$ cat config.mk
export PLATFORM = asap7
export DESIGN_NAME = serial_addsub
export DESIGN_NICKNAME = d
export VERILOG_FILES = /design/src/rtl/alu_pkg.sv /design/src/rtl/adder_slice.sv /design/src/rtl/serial_addsub.sv
export SDC_FILE = /design/constraint.sdc
export NUM_CORES = 1
export LEC_CHECK = 0
export ABC_AREA = 1
export BUFFER_PORTS_ARGS = -buffer_cell BUFx2_ASAP7_75t_R
export CORE_ASPECT_RATIO = 1.2
export CORE_MARGIN = 1.5
export CORE_UTILIZATION = 61
export CORNER = WC
export DETAILED_ROUTE_END_ITERATION = 8
export PLACE_DENSITY = 0.87
export REMOVE_ABC_BUFFERS = 1
export SETUP_SLACK_MARGIN = 30.0
export SYNTH_ARGS = -nofsm -noshare
export SYNTH_HDL_FRONTEND = slang
export SYNTH_SLANG_ARGS = --single-unit
$ cat constraint.sdc
# times in ps, capacitances in fF
create_clock -name clk -period 640 [get_ports clk]
set_input_delay 128 -clock clk [delete_from_list [all_inputs] [get_ports clk]]
set_output_delay 128 -clock clk [all_outputs]
set_load 1 [all_outputs]
$ cat src/rtl/alu_pkg.sv
// Shared encodings for the serial add/subtract unit: operation codes,
// controller states and the operand-conditioning helpers.
package alu_pkg;

   typedef enum logic [1:0] {
      OP_ADD = 2'b00,
      OP_SUB = 2'b01,
      OP_ADC = 2'b10,
      OP_SBB = 2'b11
   } op_e;

   typedef enum logic [1:0] {
      ST_IDLE = 2'b00,
      ST_BUSY = 2'b01,
      ST_DONE = 2'b10
   } state_e;

   // Subtracting forms feed ~b into the adder.
   function automatic logic op_inverts_b(input op_e op);
      return (op == OP_SUB) || (op == OP_SBB);
   endfunction

   // Initial carry: fixed for ADD/SUB, taken from cin for ADC/SBB
   // (for SBB, cin=1 means no borrow).
   function automatic logic op_carry_in(input op_e op, input logic cin);
      logic c;
      case (op)
         OP_ADD:  c = 1'b0;
         OP_SUB:  c = 1'b1;
         default: c = cin;
      endcase
      return c;
   endfunction

endpackage

$ cat src/rtl/adder_slice.sv
// CHUNK-bit combinational ripple adder built from 1-bit full adders.
module adder_slice #(
   parameter int CHUNK = 4
) (
   input  logic [CHUNK-1:0] a,
   input  logic [CHUNK-1:0] b,
   input  logic             cin,
   output logic [CHUNK-1:0] s,
   output logic             cout
);

   logic [CHUNK:0] c;

   assign c[0] = cin;

   // Ripple chain: each stage is a plain full adder.
   for (genvar i = 0; i < CHUNK; i++) begin : g_fa
      assign s[i]   = a[i] ^ b[i] ^ c[i];
      assign c[i+1] = (a[i] & b[i]) | (a[i] & c[i]) | (b[i] & c[i]);
   end

   assign cout = c[CHUNK];

endmodule

$ cat src/rtl/serial_addsub.sv
// Serial add/subtract unit: one CHUNK-bit slice per cycle, LSB slice first.
// Optional build macro ADDSUB_FLAGS_EN enables the zero and ovf flags;
// without it both flags read 0. WIDTH must be a multiple of CHUNK.
//
// state   | meaning
// --------+---------------------------------------------------------
// ST_IDLE | waiting for an operation, in_ready=1
// ST_BUSY | adding one slice per cycle, counter selects the slice
// ST_DONE | result held with out_valid=1 until out_ready
module serial_addsub
   import alu_pkg::*;
#(
   parameter int WIDTH = 16,
   parameter int CHUNK = 4
) (
   input  logic             clk,
   input  logic             rst,
   input  logic             in_valid,
   output logic             in_ready,
   input  logic [WIDTH-1:0] a,
   input  logic [WIDTH-1:0] b,
   input  logic             cin,
   input  logic [1:0]       s_op,
   output logic             out_valid,
   input  logic             out_ready,
   output logic [WIDTH-1:0] s,
   output logic             cout,
   output logic             zero,
   output logic             ovf
);

   localparam int NCHUNK = WIDTH / CHUNK;
   localparam int CW     = (NCHUNK > 1) ? $clog2(NCHUNK) : 1;
   localparam logic [CW-1:0] LAST = CW'(NCHUNK - 1);

   state_e state_q, state_d;

   logic [CW-1:0]    cnt_q;
   logic [WIDTH-1:0] a_q, b_q, s_q;
   logic             carry_q, cout_q, zero_q, ovf_q;

   logic [CHUNK-1:0] slice_s;
   logic             slice_cout;
   logic [WIDTH-1:0] s_next;
   logic             zero_nxt, ovf_nxt;
   logic             accept, busy, last_slice;
   op_e              op_in;

   assign op_in      = op_e'(s_op);
   assign in_ready   = (state_q == ST_IDLE);
   assign out_valid  = (state_q == ST_DONE);
   assign accept     = in_valid & in_ready;
   assign busy       = (state_q == ST_BUSY);
   assign last_slice = busy && (cnt_q == LAST);

   adder_slice #(.CHUNK(CHUNK)) u_slice (
      .a    (a_q[CHUNK-1:0]),
      .b    (b_q[CHUNK-1:0]),
      .cin  (carry_q),
      .s    (slice_s),
      .cout (slice_cout)
   );

   // The result register fills from the top so the LSB slice ends up at bit 0.
   if (CHUNK == WIDTH) begin : g_one
      assign s_next = slice_s;
   end else begin : g_multi
      assign s_next = {slice_s, s_q[WIDTH-1:CHUNK]};
   end

`ifdef ADDSUB_FLAGS_EN
   // Carry into the MSB recovered from the MSB sum bit: s = a ^ b ^ c.
   logic c_msb;
   assign c_msb    = a_q[CHUNK-1] ^ b_q[CHUNK-1] ^ slice_s[CHUNK-1];
   assign zero_nxt = (s_next == '0);
   assign ovf_nxt  = c_msb ^ slice_cout;
`else
   assign zero_nxt = 1'b0;
   assign ovf_nxt  = 1'b0;
`endif

   // State register.
   always_ff @(posedge clk) begin
      if (rst) state_q <= ST_IDLE;
      else     state_q <= state_d;
   end

   // Next-state logic.
   always_comb begin
      state_d = state_q;
      case (state_q)
         ST_IDLE: if (in_valid)            state_d = ST_BUSY;
         ST_BUSY: if (cnt_q == LAST)       state_d = ST_DONE;
         ST_DONE: if (out_ready)           state_d = ST_IDLE;
         default:                          state_d = ST_IDLE;
      endcase
   end

   // Operand capture, per-slice shift/add and result/flag registers.
   always_ff @(posedge clk) begin
      if (rst) begin
         cnt_q   <= '0;
         a_q     <= '0;
         b_q     <= '0;
         s_q     <= '0;
         carry_q <= 1'b0;
         cout_q  <= 1'b0;
         zero_q  <= 1'b0;
         ovf_q   <= 1'b0;
      end else if (accept) begin
         cnt_q   <= '0;
         a_q     <= a;
         b_q     <= op_inverts_b(op_in) ? ~b : b;
         carry_q <= op_carry_in(op_in, cin);
      end else if (busy) begin
         cnt_q   <= cnt_q + CW'(1);
         a_q     <= a_q >> CHUNK;
         b_q     <= b_q >> CHUNK;
         s_q     <= s_next;
         carry_q <= slice_cout;
         if (last_slice) begin
            cout_q <= slice_cout;
            zero_q <= zero_nxt;
            ovf_q  <= ovf_nxt;
         end
      end
   end

   assign s    = s_q;
   assign cout = cout_q;
   assign zero = zero_q;
   assign ovf  = ovf_q;

endmodule

# After elaboration in Yosys (flattened, before gate mapping)
# Cells that the tools add are included.
op_classes:
  n_eq_ne: 8
  muxes: 12
  n_reduce_logical: 9
  bitwise: 31
  add_sub_neg: 1
ops:
  columns: ["cell", "count"]
  rows:
  - ["$mux W16", 5]
  - ["$not A16 Y16", 1]
  - ["$and A1 B1 Y1", 13]
  - ["$or A1 B1 Y1", 8]
  - ["$xor A1 B1 Y1", 8]
  - ["$eq A2 B2 Y1 const B", 3]
  - ["$mux W2", 3]
  - ["$pmux W2 S3", 1]
  - ["$reduce_and A3 Y1", 2]
  - ["$eq A2 B1 Y1 const B", 2]
  - ["$logic_not A2 Y1", 2]
  - ["$ne A2 B1 Y1 const B", 2]
  - ["$add A2 B1 Y2 const B", 1]
  - ["$mux W1", 2]
  - ["$ne A2 B2 Y1 const B", 1]
  - ["$pmux W1 S2", 1]
  - ["$reduce_and A2 Y1", 1]
  - ["$reduce_bool A2 Y1", 1]
  - ["$reduce_or A2 Y1", 1]
  - ["$logic_and A1 B1 Y1", 1]
  - ["$logic_or A1 B1 Y1", 1]
  - ["$not A1 Y1", 1]
word_totals:
  out_inout_bits: 21
  regBits: 54
  wordCells: 68
  inputBits: 39

# Longest topological paths before layout
# Gate-level depths: netlist of run 1.
logic_depth:
  ltp_word: 14
  ltp_mapped: 11
  ltp_nobuf: 11

# Cells and area by module
# Synthesis of run 1 repeated with hierarchy kept, for this count alone.
unflattened:
  hier_cells: 325
  hier_area_um2: 44.104
by_module_without_submodules:
  columns: ["mod", "cells_per_inst", "area_each_um2", "n_inst", "seq_area_each_um2"]
  rows:
  - ["serial_addsub", 315, 42.851, 1, 15.746]
  - ["adder_slice", 10, 1.254, 1, 0.000]

# Worst setup path before layout of run 1
# OpenSTA, ideal clock, no wires.
synth_path:
  path_kind: "register -> register"
  start: "reg carry_q"
  end: "reg s_q[15] (netlist: s[15])"
  required_ps: 610.5
  path_slack_ps: 208.1
  path_stages_with_launch: 10
  period_less_slack_ps: 431.9
  arrival_time_ps: 402.4
  path_buffers: 0
  setup_time_ps: 29.5
  path_cell_list: "DFFHQNx1 INVx1 FAx1 INVx1 FAx1 FAx1 INVx1 FAx1 OR3x1 AND3x1"
synth_via:
  elab_chain_len: 10
  elab_cells_between_ends: 13
  classes_between: "13 x bitwise"
synth_rtl:
  columns: ["item", "line_no", "text"]
  rows:
  - ["start: declaration", "serial_addsub.sv:40", "logic carry_q, cout_q, zero_q, ovf_q;"]
  - ["start signal: assignment", "serial_addsub.sv:114", "carry_q <= op_carry_in(op_in, cin);"]
  - ["start signal: assignment", "serial_addsub.sv:120", "carry_q <= slice_cout;"]
  - ["$and A1 B1 Y1", "adder_slice.sv:19", "assign c[i+1] = (a[i] & b[i]) | (a[i] & c[i]) | (b[i] & c[i]);"]
  - ["$or A1 B1 Y1", "adder_slice.sv:19", null]
  - ["$or A1 B1 Y1 *", "adder_slice.sv:19", null]
  - ["$and A1 B1 Y1", "adder_slice.sv:19", null]
  - ["$or A1 B1 Y1", "adder_slice.sv:19", null]
  - ["$or A1 B1 Y1 *", "adder_slice.sv:19", null]
  - ["$and A1 B1 Y1", "adder_slice.sv:19", null]
  - ["$or A1 B1 Y1", "adder_slice.sv:19", null]
  - ["$or A1 B1 Y1 *", "adder_slice.sv:19", null]
  - ["$xor A1 B1 Y1 *", "adder_slice.sv:18", "assign s[i] = a[i] ^ b[i] ^ c[i];"]
  - ["named net slice_s[3]", "serial_addsub.sv:42", "logic [CHUNK-1:0] slice_s;"]
  - ["end signal: assignment", "serial_addsub.sv:119", "s_q <= s_next;"]
  - ["end: declaration", "serial_addsub.sv:39", "logic [WIDTH-1:0] a_q, b_q, s_q;"]
# Mark *: on every way through the listed nets, which the timed path passes. The rest lies on a longest branch.
# A chain may end at the register's enable or synchronous reset.

# Final worst setup path of run 1
layout_path:
  start: "reg state_q[0]"
  end: "out out_valid"
layout_via:
  elab_chain_len: 1
layout_rtl:
  columns: ["item", "line_no", "text"]
  rows:
  - ["start: declaration", "serial_addsub.sv:36", "state_e state_q, state_d;"]
  - ["start signal: assignment", "serial_addsub.sv:85", "else state_q <= state_d;"]
  - ["$eq A2 B2 Y1", "serial_addsub.sv:51", "assign out_valid = (state_q == ST_DONE);"]
  - ["end: declaration", "serial_addsub.sv:24", "output logic out_valid,"]
# Every way passes these cells.

==> results.md, run 1 <==
* Final Hold Fails at 0
* Critical path data arrival time at approximately 370 ps
* Yosys warns at 1
* Clk_skew at slightly below 9 ps
* Die Span Y at 12.2 um
* RSZ-0062 raised after global routing: false
* Final Slew Violations at 0
* CTS resizes at 0
* Synthesized cell area at roughly 43 um^2
* Max Fclk at 2.01 GHz
* Hold buffers post-CTS at 0
* DR vias/cell at ~6.1
* DPL Wire Length at approximately 500 um
* Die area at 131 um^2
* M4 WL at 60 um
* Area of the core at ~68 um^2
* Fraction of layout cells with a size suffix above 1 at 36.7%
* GRT Util Overall at between 6 and 7%
* First-pass GRT wire length at 1.14 mm
* Vias in the first global route at ~2700
* Yosys reg bits at between 50 and 60
* CP Launch Type: register
* Period Utilization, post-route at 77.8%
* Slowest CP cell: DFFHQNx2
* Final net count at 404
* Largest net degree at the start of global routing at 37
* DRC violations left at 0
* Commonest non-fill, non-tap cell in the layout: AOI21x1
* Post-CTS setup buffer count at 0
* H-tree Lvls at 2
* Mapped Cells at about 320
* Clk buf depth at 2
* Via count at between 2000 and 3000
* Routed len/inst at approximately 1.6 um
* Grt total ovfl at 0
* Crit end category: output port
* # rows at 33
* Final TNS setup at 0 ps
* VDD IR max at ~1.3 mV
* Highest routed layer: M5
* Max stage delay on crit path at 167 ps
* CP Cell Sequence: INVx2, NOR2x1, BUFx2
* Starting Density at a little under two thirds
* Diodes inserted at 0
* Cell Area, Placed at roughly 48 um^2
* Distinct cells, synth at 25
* Status: finished clean
* Setup violations, final at 0
* Crit path max-delay family: flip-flops
* Max_slew headroom at between 20 and 25%
* Gp weighted congestion at ~0.53
* Avg Cell Area, Syn at between 0.1 and 0.15 um^2
* Pwr/cell area at ~3400 nW/um^2
* Static Leak at between 0.5 and 0.6 uW
* Slew @ Worst Pin at between 200 and 300 ps
* Most frequent cells in the layout: AOI21x1 (75), BUFx2 (66), DFFHQNx1 (53)
* Die X-Extent at approximately 11 um
* Worst Hold Class: input port to register
* I/O Buffers at 57
* Drt pass-1 iters at 2
* Seq/Total Area, Yosys at a little over a third
* Synth-to-layout area growth at 11.8%
* Period minus WS final at 498 ps
* Antenna-violating nets left at 0
* Root Buffer: BUFx2
* Design area at 48.5 um^2
* TritonCTS clock tree: built
* Crit-path max FO at 15
* CTS sink count at 54
* M3 Wirelength at between 300 and 400 um
* Max-cap violations at 0
* Insertion delay to the later sink of the worst-skew pair at 85 ps
* Clk pin slew, worst setup/hold paths at between 70 and 80 ps
* CTS buffer count at 5
* Final Routed Wirelength at around 670 um
* CP Class: register to output port
* Num ports at 60
* Detailed-routing wirelength on M2 at 257 um
* Worst Path Buf+Inv at 2
* CP Data Required Time at 512 ps
* 1st-iter DRT viols at 83
## per-stage QoR
| step | hold slack [ps] | worst slack [ps] | instances | power, uW | utilization, % |
|---|---|---|---|---|---|
| global placement | 100 | 197 | 420 | 127 | 69.8 |
| global route | 57.0 | 122 | 428 | 168 | 70.9 |
| detailed placement | 100 | 192 | 420 | 128 | 69.8 |
| finish | 64.0 | 142 | 428 | 162 | 70.9 |
| CTS | 61.9 | 138 | 428 | 163 | 70.9 |
| floorplan | 96.7 | -107 | 291 | 117 | - |
## synthesized netlist by cell type
cell	count	area (um^2)
INVx3	1	0.0729
NAND3x1	2	0.321
INVx6	1	0.117
AND3x1	3	0.262
OA21x2	14	1.43
AO21x1	5	0.437
TIELOx1	1	0.0437
BUFx6f	3	0.437
DFFHQNx1	54	15.7
OAI21x1	3	0.350
AOI21x1	75	8.75
XOR2x2	16	2.57
INVx1	32	1.40
NOR3x1	24	3.85
AND2x2	2	0.175
NAND2x1	18	1.57
OR2x2	26	2.27
FAx1	4	0.816
INVx2	1	0.0583
BUFx4f	1	0.117
BUFx2	12	0.875
OR3x1	3	0.262
AOI211x1	1	0.175
BUFx3	10	0.875
NOR2x1	4	0.350
## cell type report
cell class              count  area, um^2
fillers                   357        19.9
repair buffers             63        4.69
inverters                  35        1.65
well taps                  66        1.92
tie cells                   2      0.0875
multi-input cells         200        23.6
flip-flops and latches     54        15.8
clock buffers               8       0.758
## where the power goes
| part | leakage, uW | switching (uW) | total [uW] | internal, uW |
|---|---|---|---|---|
| Clock | 0.0118 | 23.2 | 38.1 | 14.8 |
| Combinational | 0.381 | 17.9 | 35.1 | 16.8 |
| Sequential | 0.146 | 4.06 | 89.3 | 85.1 |
| Total | 0.540 | 45.2 | 162 | 117 |
## tightest hold or removal path: cells and delay by family
family	cells	cell delay, ps
compound gates	2	30
buf+inv	1	24
## state kept, by name (all words and copies together), names as in the netlist
| name | flops |
|---|---|
| a_q | 16 |
| b_q | 16 |
| carry_q | 1 |
| cnt_q | 2 |
| cout | 1 |
| s | 16 |
| state_q | 2 |
## per-layer routing
metal	vias to the layer above	track usage (%)
M4	24	3.04
M2	1368	13.6
M5	0	1.99
M7	-	0
M6	0	0
M1	1096	-
M3	119	13.3
## final timing paths
check	end	start	slack [ps]	cells after the start
setup reg to reg	s[15]	carry_q	180	9
hold reg to reg	s[6]	s[10]	94	2
setup / recovery	out_valid	state_q[0]	142	3
hold / removal	a_q[11]	a[11]	64	3
## cells by family (layout without fill, tap and decap cells)
logic type | after synthesis | in the layout | synth area share, %
adders and majority gates | 4 | 4 | 1.88
and+or+nand+nor | 82 | 82 | 20.9
DFF | 54 | 54 | 36.3
buffers and inverters | 61 | 106 | 9.12
other | 1 | 2 | 0.101
xor gates and xnor gates | 16 | 16 | 5.92
AOI/OAI and AO/OA | 98 | 98 | 25.7
No activity file was read; power rests on OpenSTA's default activity.
==> run 2, diff against run 1 <==
Settings changed: CORE_UTILIZATION 61 to 57, PLACE_DENSITY 0.87 to 0.82.
Clock period 640 ps to 510 ps, I/O delays scaled along.
==> run 2 against run 1 <==
Register-to-register slack got worse by 130 ps. Sequential cell count did not move. Global-route usage fell by 0.29 points. Critical endpoint is now s[15]. Largest power group unchanged. Highest routed layer unchanged.
==> results.md, run 2 (synthesis gave the netlist of run 1 again) <==
* Most frequent cells in the layout: AOI21x1 (75), BUFx2 (67), DFFHQNx1 (53) (was AOI21x1 (75), BUFx2 (66), DFFHQNx1 (53))
* Number of placed instances, taps included at 424 (was 420)
* Worst Hold Class: input port to register (unchanged)
* Most frequent CP cell: FAx1
* Clk buf depth at 2 (unchanged)
* H-tree Lvls at 2 (unchanged)
* Largest net degree at the start of global routing at 35 (was 37)
* Crit end category: register (was output port)
* Via count at 2627 (was 2607)
* CP Class: register to register (was register to output port)
* Die Span Y at 12.6 um (was 12.2 um)
* DRC violations left at 0 (unchanged)
* I/O Buffers at 57 (unchanged)
* Final Slew Violations at 0 (unchanged)
* Static Leak at 0.546 uW (was 0.540 uW)
* VDD IR max at 1.63 mV (was 1.35 mV)
* Period Utilization, post-route at between 80% and 90%
* Diodes inserted at 0 (unchanged)
* Period minus WS final at ~460 ps
* M3 Wirelength at 330 um (was 321 um)
* CP Cell Sequence: INVx1, FAx1, INVx1, FAx1, FAx1, INVx1, FAx1, OR3x1, AND3x1 (was INVx2, NOR2x1, BUFx2)
* Drt pass-1 iters at 3 (was 2)
* Worst Path Buf+Inv at 3 (was 2)
* Slowest CP cell: DFFHQNx1 (was DFFHQNx2)
* 1st-iter DRT viols at 66 (was 83)
* # rows at 34 (was 33)
* Max Fclk at 2.19 GHz
* Num ports at 60 (unchanged)
* DR vias/cell at 6.07 (was 6.09)
* First-pass GRT wire length at 1.18 mm (was 1.14 mm)
* DPL Wire Length at 513 um (was 500 um)
* Antenna-violating nets left at 0 (unchanged)
* Starting Density at 59.5% (was 63.4%)
* Root Buffer: BUFx2 (unchanged)
* Area of the core at 72.9 um^2 (was 68.3 um^2)
* M4 WL at 58 um (was 60 um)
* Fraction of layout cells with a size suffix above 1 at 37.3% (was 36.7%)
* Max stage delay on crit path at 87 ps (was 167 ps)
* CTS resizes at 0 (unchanged)
* Slew @ Worst Pin at 245 ps (was 255 ps)
* Critical path data arrival time at 523 ps (was 370 ps)
* RSZ-0062 raised after global routing: false (unchanged)
* Routed len/inst at 1.56 um (about the same)
* Clk_skew at 13.7 ps (was 8.70 ps)
* TritonCTS clock tree: built (unchanged)
* CTS sink count at 54 (unchanged)
* Insertion delay to the later sink of the worst-skew pair at 91 ps (was 85 ps)
* Status: finished clean (unchanged)
* Vias in the first global route at 2650 (was 2683)
* Grt total ovfl at 0 (unchanged)
* Die area at 138 um^2 (was 131 um^2)
* Die X-Extent at 11.0 um (was 10.7 um)
* Post-Layout Cell Count at 433 (was 428)
* Filler cells at 396 (was 357)
* CTS buffer count at 5 (unchanged)
* Worst hold slack at 27.6 ps (was 64.0 ps)
* Commonest non-fill, non-tap cell in the layout: AOI21x1 (unchanged)
* Clk pin slew, worst setup/hold paths at 82 ps (was 70 ps)
* Hold buffers post-CTS at 0 (unchanged)
* Gp weighted congestion at 0.515 (was 0.529)
* Final Routed Wirelength at 677 um (was 666 um)
* GRT Util Overall at 6.27% (was 6.55%)
* Max-cap violations at 0 (unchanged)
* Max_slew headroom at 23.5% (was 20.3%)
* Crit-path max FO at 2 (was 15)
* Final Hold Fails at 0 (unchanged)
* Synth-to-layout area growth at 12.7% (was 11.8%)
* Detailed-routing wirelength on M2 at 259 um (was 257 um)
* Crit path max-delay family: adder cells (was flip-flops)
* CP Launch Type: register (unchanged)
* Final net count at 407 (was 404)
* CP Data Required Time at 577 ps (was 512 ps)
* Pwr/cell area at 4270 nW/um^2 (was 3350 nW/um^2)
* Setup violations, final at 0 (unchanged)
[run 2: area by class of cell]
| class | count | area, um^2 | share of cell area, % |
|---|---|---|---|
| clock buffer | 8 | 0.846 | 1.73 |
| tie | 2 | 0.0875 | 0.179 |
| multi-input combinational | 200 | 23.6 | 48.3 |
| timing repair buffer | 66 | 4.91 | 10.1 |
| tap | 68 | 1.98 | 4.06 |
| inverter | 35 | 1.65 | 3.37 |
| sequential | 54 | 15.8 | 32.3 |
[run 2: through the flow]
step	instance area, um^2	TNS [ps]	util [%]	total power [uW]	setup slack, ps
3_5_place_dp	47.9	0	65.7	160	54.1
6_report	48.8	0	67.0	209	53.2
5_1_grt	48.8	0	67.0	215	37.1
4_1_cts	48.8	0	66.9	210	45.6
2_1_floorplan	41.1	-9044	-	147	-237
3_3_place_gp	47.9	0	65.7	160	67.8
[run 2: what timing repair did]
item                                   in CTS  in global routing
setup buffers                               0                  1
endpoints found under the hold margin       0                  0
setup endpoints to repair                   0                  1
[run 2: worst paths after layout]
kind	start	cells after the start	to	slack (ps)
setup / recovery	b_q[0]	9	s[15]	53
hold / removal	a[11]	3	a_q[11]	28
setup reg to reg	b_q[0]	9	s[15]	53
hold reg to reg	s[10]	2	s[6]	90
[run 2: report_power, final]
part           switching (uW)  internal, uW
clock                    30.2          22.3
combinational            23.2          21.1
sequential               4.46           107
[run 2: tightest hold or removal path, delay by kind of cell]
kind,cells,cell delay [ps]
buffers and inverters,1,24
AOI/OAI and AO/OA,2,30
[run 2: layer usage]
layer | vias to the layer above | track usage, % | share of wire (%)
M1 | 1102 | - | -
M2 | 1383 | 12.8 | 38
M3 | 112 | 12.7 | 49
M4 | 30 | 2.83 | 8.6
M5 | 0 | 2.13 | 4.3
M6 | 0 | 0 | 0
M7 | - | 0 | 0
==> run 3, diff against run 2 <==
Settings changed: CORE_MARGIN 1.5 to 0.5, CORE_UTILIZATION 57 to 61, CTS_CLUSTER_SIZE set to 16, PLACE_DENSITY 0.82 to 0.87.
Clock period 510 ps to 534 ps, I/O delays scaled along.
==> run 3 against run 2 <==
Cell area up 0.15%. Critical path depth unchanged. Global-route usage up 3.2 points. Critical path type unchanged. Routed wire length decreased by 8.6%. Via count is 2.1% higher. Register-to-register slack improved by 20 ps. Clock skew decreased by 3.8 ps. Non-clock buffer count is 1 lower.
==> results.md, run 3 (synthesis gave the netlist of run 1 again) <==
* Root Buffer: BUFx2 (unchanged)
* GRT Util Overall at 9.50% (was 6.27%)
* CP Class: register to register (unchanged)
* P_int at 146 uW (was 150 uW)
* Slew @ Worst Pin at 208 ps (was 245 ps)
* End of the worst hold path: a_q[11] (unchanged)
* Clk buf depth at 2 (unchanged)
* DR vias/cell at 6.23 (was 6.07)
* Die Span Y at 10.2 um (was 12.6 um)
* Sequential power share at 52.9% (was 53.4%)
* Final Hold Fails at 0 (unchanged)
* GR M2 Demand/Resource at 19.9% (was 12.8%)
* Status: finished clean (unchanged)
* M4 Usage GRT at 2.81% (was 2.83%)
* CP Launch Type: register (unchanged)
* Synth-to-layout area growth at 12.9% (was 12.7%)
* CP Data Required Time at 601 ps (was 577 ps)
* CTS buffer count at 5 (unchanged)
* Num ports at 60 (unchanged)
* Total power at 202 uW (was 209 uW)
* Min-Delay Startpoint: a[11] (unchanged)
* Clock power share at 25.9% (was 25.2%)
* Design area at 48.9 um^2 (was 48.8 um^2)
* H-tree Lvls at 2 (unchanged)
* Grt total ovfl at 0 (unchanged)
* Net Sw Frac at 27.3% (was 27.7%)
* CTS sink count at 54 (unchanged)
* Insertion delay to the later sink of the worst-skew pair at 87 ps (was 91 ps)
* Final Slew Violations at 0 (unchanged)
* Post-CTS setup buffer count at 0 (unchanged)
* Critical path data arrival time at 528 ps (was 523 ps)
* Max Fclk at 2.17 GHz (was 2.19 GHz)
* Vias in the first global route at 2645 (was 2650)
* DPL Wire Length at 454 um (was 513 um)
* Period minus WS final at 461 ps (was 457 ps)
* Gp weighted congestion at 0.504 (was 0.515)
* Hold buffers post-CTS at 0 (unchanged)
* Crit end category: register (unchanged)
* Max_slew headroom at 34.9% (was 23.5%)
* Hold Path Depth at 3 (unchanged)
* Starting Density at 62.0% (was 59.5%)
* Commonest non-fill, non-tap cell in the layout: AOI21x1 (unchanged)
* Die X-Extent at 8.69 um (was 11.0 um)
* RSZ-0062 raised after global routing: false (unchanged)
* Drt pass-1 iters at 2 (was 3)
* Final Routed Wirelength at 619 um (was 677 um)
* Fraction of layout cells with a size suffix above 1 at 36.9% (was 37.3%)
* CTS resizes at 0 (unchanged)
* Static Leak at 0.549 uW (was 0.546 uW)
* Antenna-violating nets left at 0 (unchanged)
* TritonCTS clock tree: built (unchanged)
* Via count at 2683 (was 2627)
* R2R Path Start: carry_q (was b_q[0])
* Diodes inserted at 0 (unchanged)
* R2r worst-path depth at 9 (unchanged)
* Period Utilization, post-route at 86.4% (was 89.6%)
* Switching power at 55.1 uW (was 57.9 uW)
* Final net count at 406 (was 407)
* Most frequent CP cell: FAx1 (unchanged)
* DRC violations left at 0 (unchanged)
* Combinational Power Share at 21.1% (was 21.4%)
* Routed len/inst at 1.44 um (was 1.56 um)
* Most frequent cells in the layout: AOI21x1 (75), BUFx2 (66), DFFHQNx1 (53) (was AOI21x1 (75), BUFx2 (67), DFFHQNx1 (53))
* Max-cap violations at 0 (unchanged)
* Worst R2R End: s[15] (unchanged)
* Crit path max-delay family: adder cells (unchanged)
* Crit-path max FO at 2 (unchanged)
* GR Util M3 at 20.6% (was 12.7%)
* Grt peak-use layer: M3 (was M2)
* 1st-iter DRT viols at 90 (was 66)
* First-pass GRT wire length at 1.10 mm (was 1.18 mm)
* Worst reg-to-reg setup slack at 73 ps (was 53 ps)
* Pwr/cell area at 4130 nW/um^2 (was 4270 nW/um^2)
* Worst hold slack at 38.5 ps (was 27.6 ps)
* Worst Hold Class: input port to register (unchanged)
* VDD IR max at 1.71 mV (was 1.63 mV)
* Clk pin slew, worst setup/hold paths at 74 ps (was 82 ps)
* Clk_skew at 9.85 ps (was 13.7 ps)
* Slowest CP cell: DFFHQNx1 (unchanged)
* Worst Path Buf+Inv at 3 (unchanged)
* Area of the core at 69.9 um^2 (was 72.9 um^2)
* Max stage delay on crit path at 101 ps (was 87 ps)
* I/O Buffers at 57 (unchanged)
* # rows at 34 (unchanged)
* Die area at 88.9 um^2 (was 138 um^2)
* CP Cell Sequence: INVx1, FAx1, INVx1, FAx1, FAx1, INVx1, FAx1, OR3x1, AND3x1 (unchanged)
* Cell Area, Placed at 48.0 um^2 (was 47.9 um^2)
* Setup violations, final at 0 (unchanged)
* Largest net degree at the start of global routing at 35 (unchanged)
-- run 3: power groups by stage --
| stage | sequential, uW | clock, uW | combinational [uW] |
|---|---|---|---|
| floorplan | 111 | 0 | 29.2 |
| global placement | 110 | 0 | 42.3 |
| detailed placement | 111 | 0 | 42.8 |
| CTS | 107 | 52.5 | 43.0 |
| global route | 107 | 55.2 | 45.1 |
| finish | 107 | 52.3 | 42.6 |
-- run 3: worst max-delay path by stage --
stage | from | endpoint | slack [ps] | cells past startpoint
after CTS | carry_q | s[15] | 64 | 9
after detailed placement | carry_q | s[15] | 78 | 9
after global routing | carry_q | s[15] | 46 | 9
final | carry_q | s[15] | 73 | 9
after global placement | carry_q | s[15] | 93 | 9
after floorplan | state_q[0] | cout | -213 | 4
-- run 3: metal layers --
layer  routed length, um  share of wire (%)
M7                     0                  0
M6                     0                  0
M5                    14                2.3
M4                    41                6.6
M3                   326                 53
M2                   237                 38
-- run 3: layout make-up --
type                            instances  area (um^2)
Clock buffer                            7        0.875
Timing Repair Buffer                   65         4.96
Sequential cell                        54         15.8
Fill cell                             381         21.0
Tap cell                               68         1.98
Inverter                               35         1.65
Multi-Input combinational cell        200         23.6
Tie cell                                2       0.0875
-- run 3: worst register-to-register path, delay by kind of cell (launching register included) --
family	cells	stage delay (ps)
adders and majority gates	4	191
DFF	1	101
buffers and inverters	3	81
and+or+nand+nor	2	69
-- run 3: through the flow --
stage / utilization (%) / std cells / setup WS [ps] / setup TNS (ps)
3_5_place_dp: 68.7 / 424 / 77.9 / 0
5_1_grt: 70.0 / 431 / 46.4 / 0
4_1_cts: 70.0 / 431 / 64.5 / 0
3_3_place_gp: 68.7 / 424 / 93.4 / 0
6_report: 70.0 / 431 / 72.8 / 0
2_1_floorplan: - / 291 / -213 / -7796
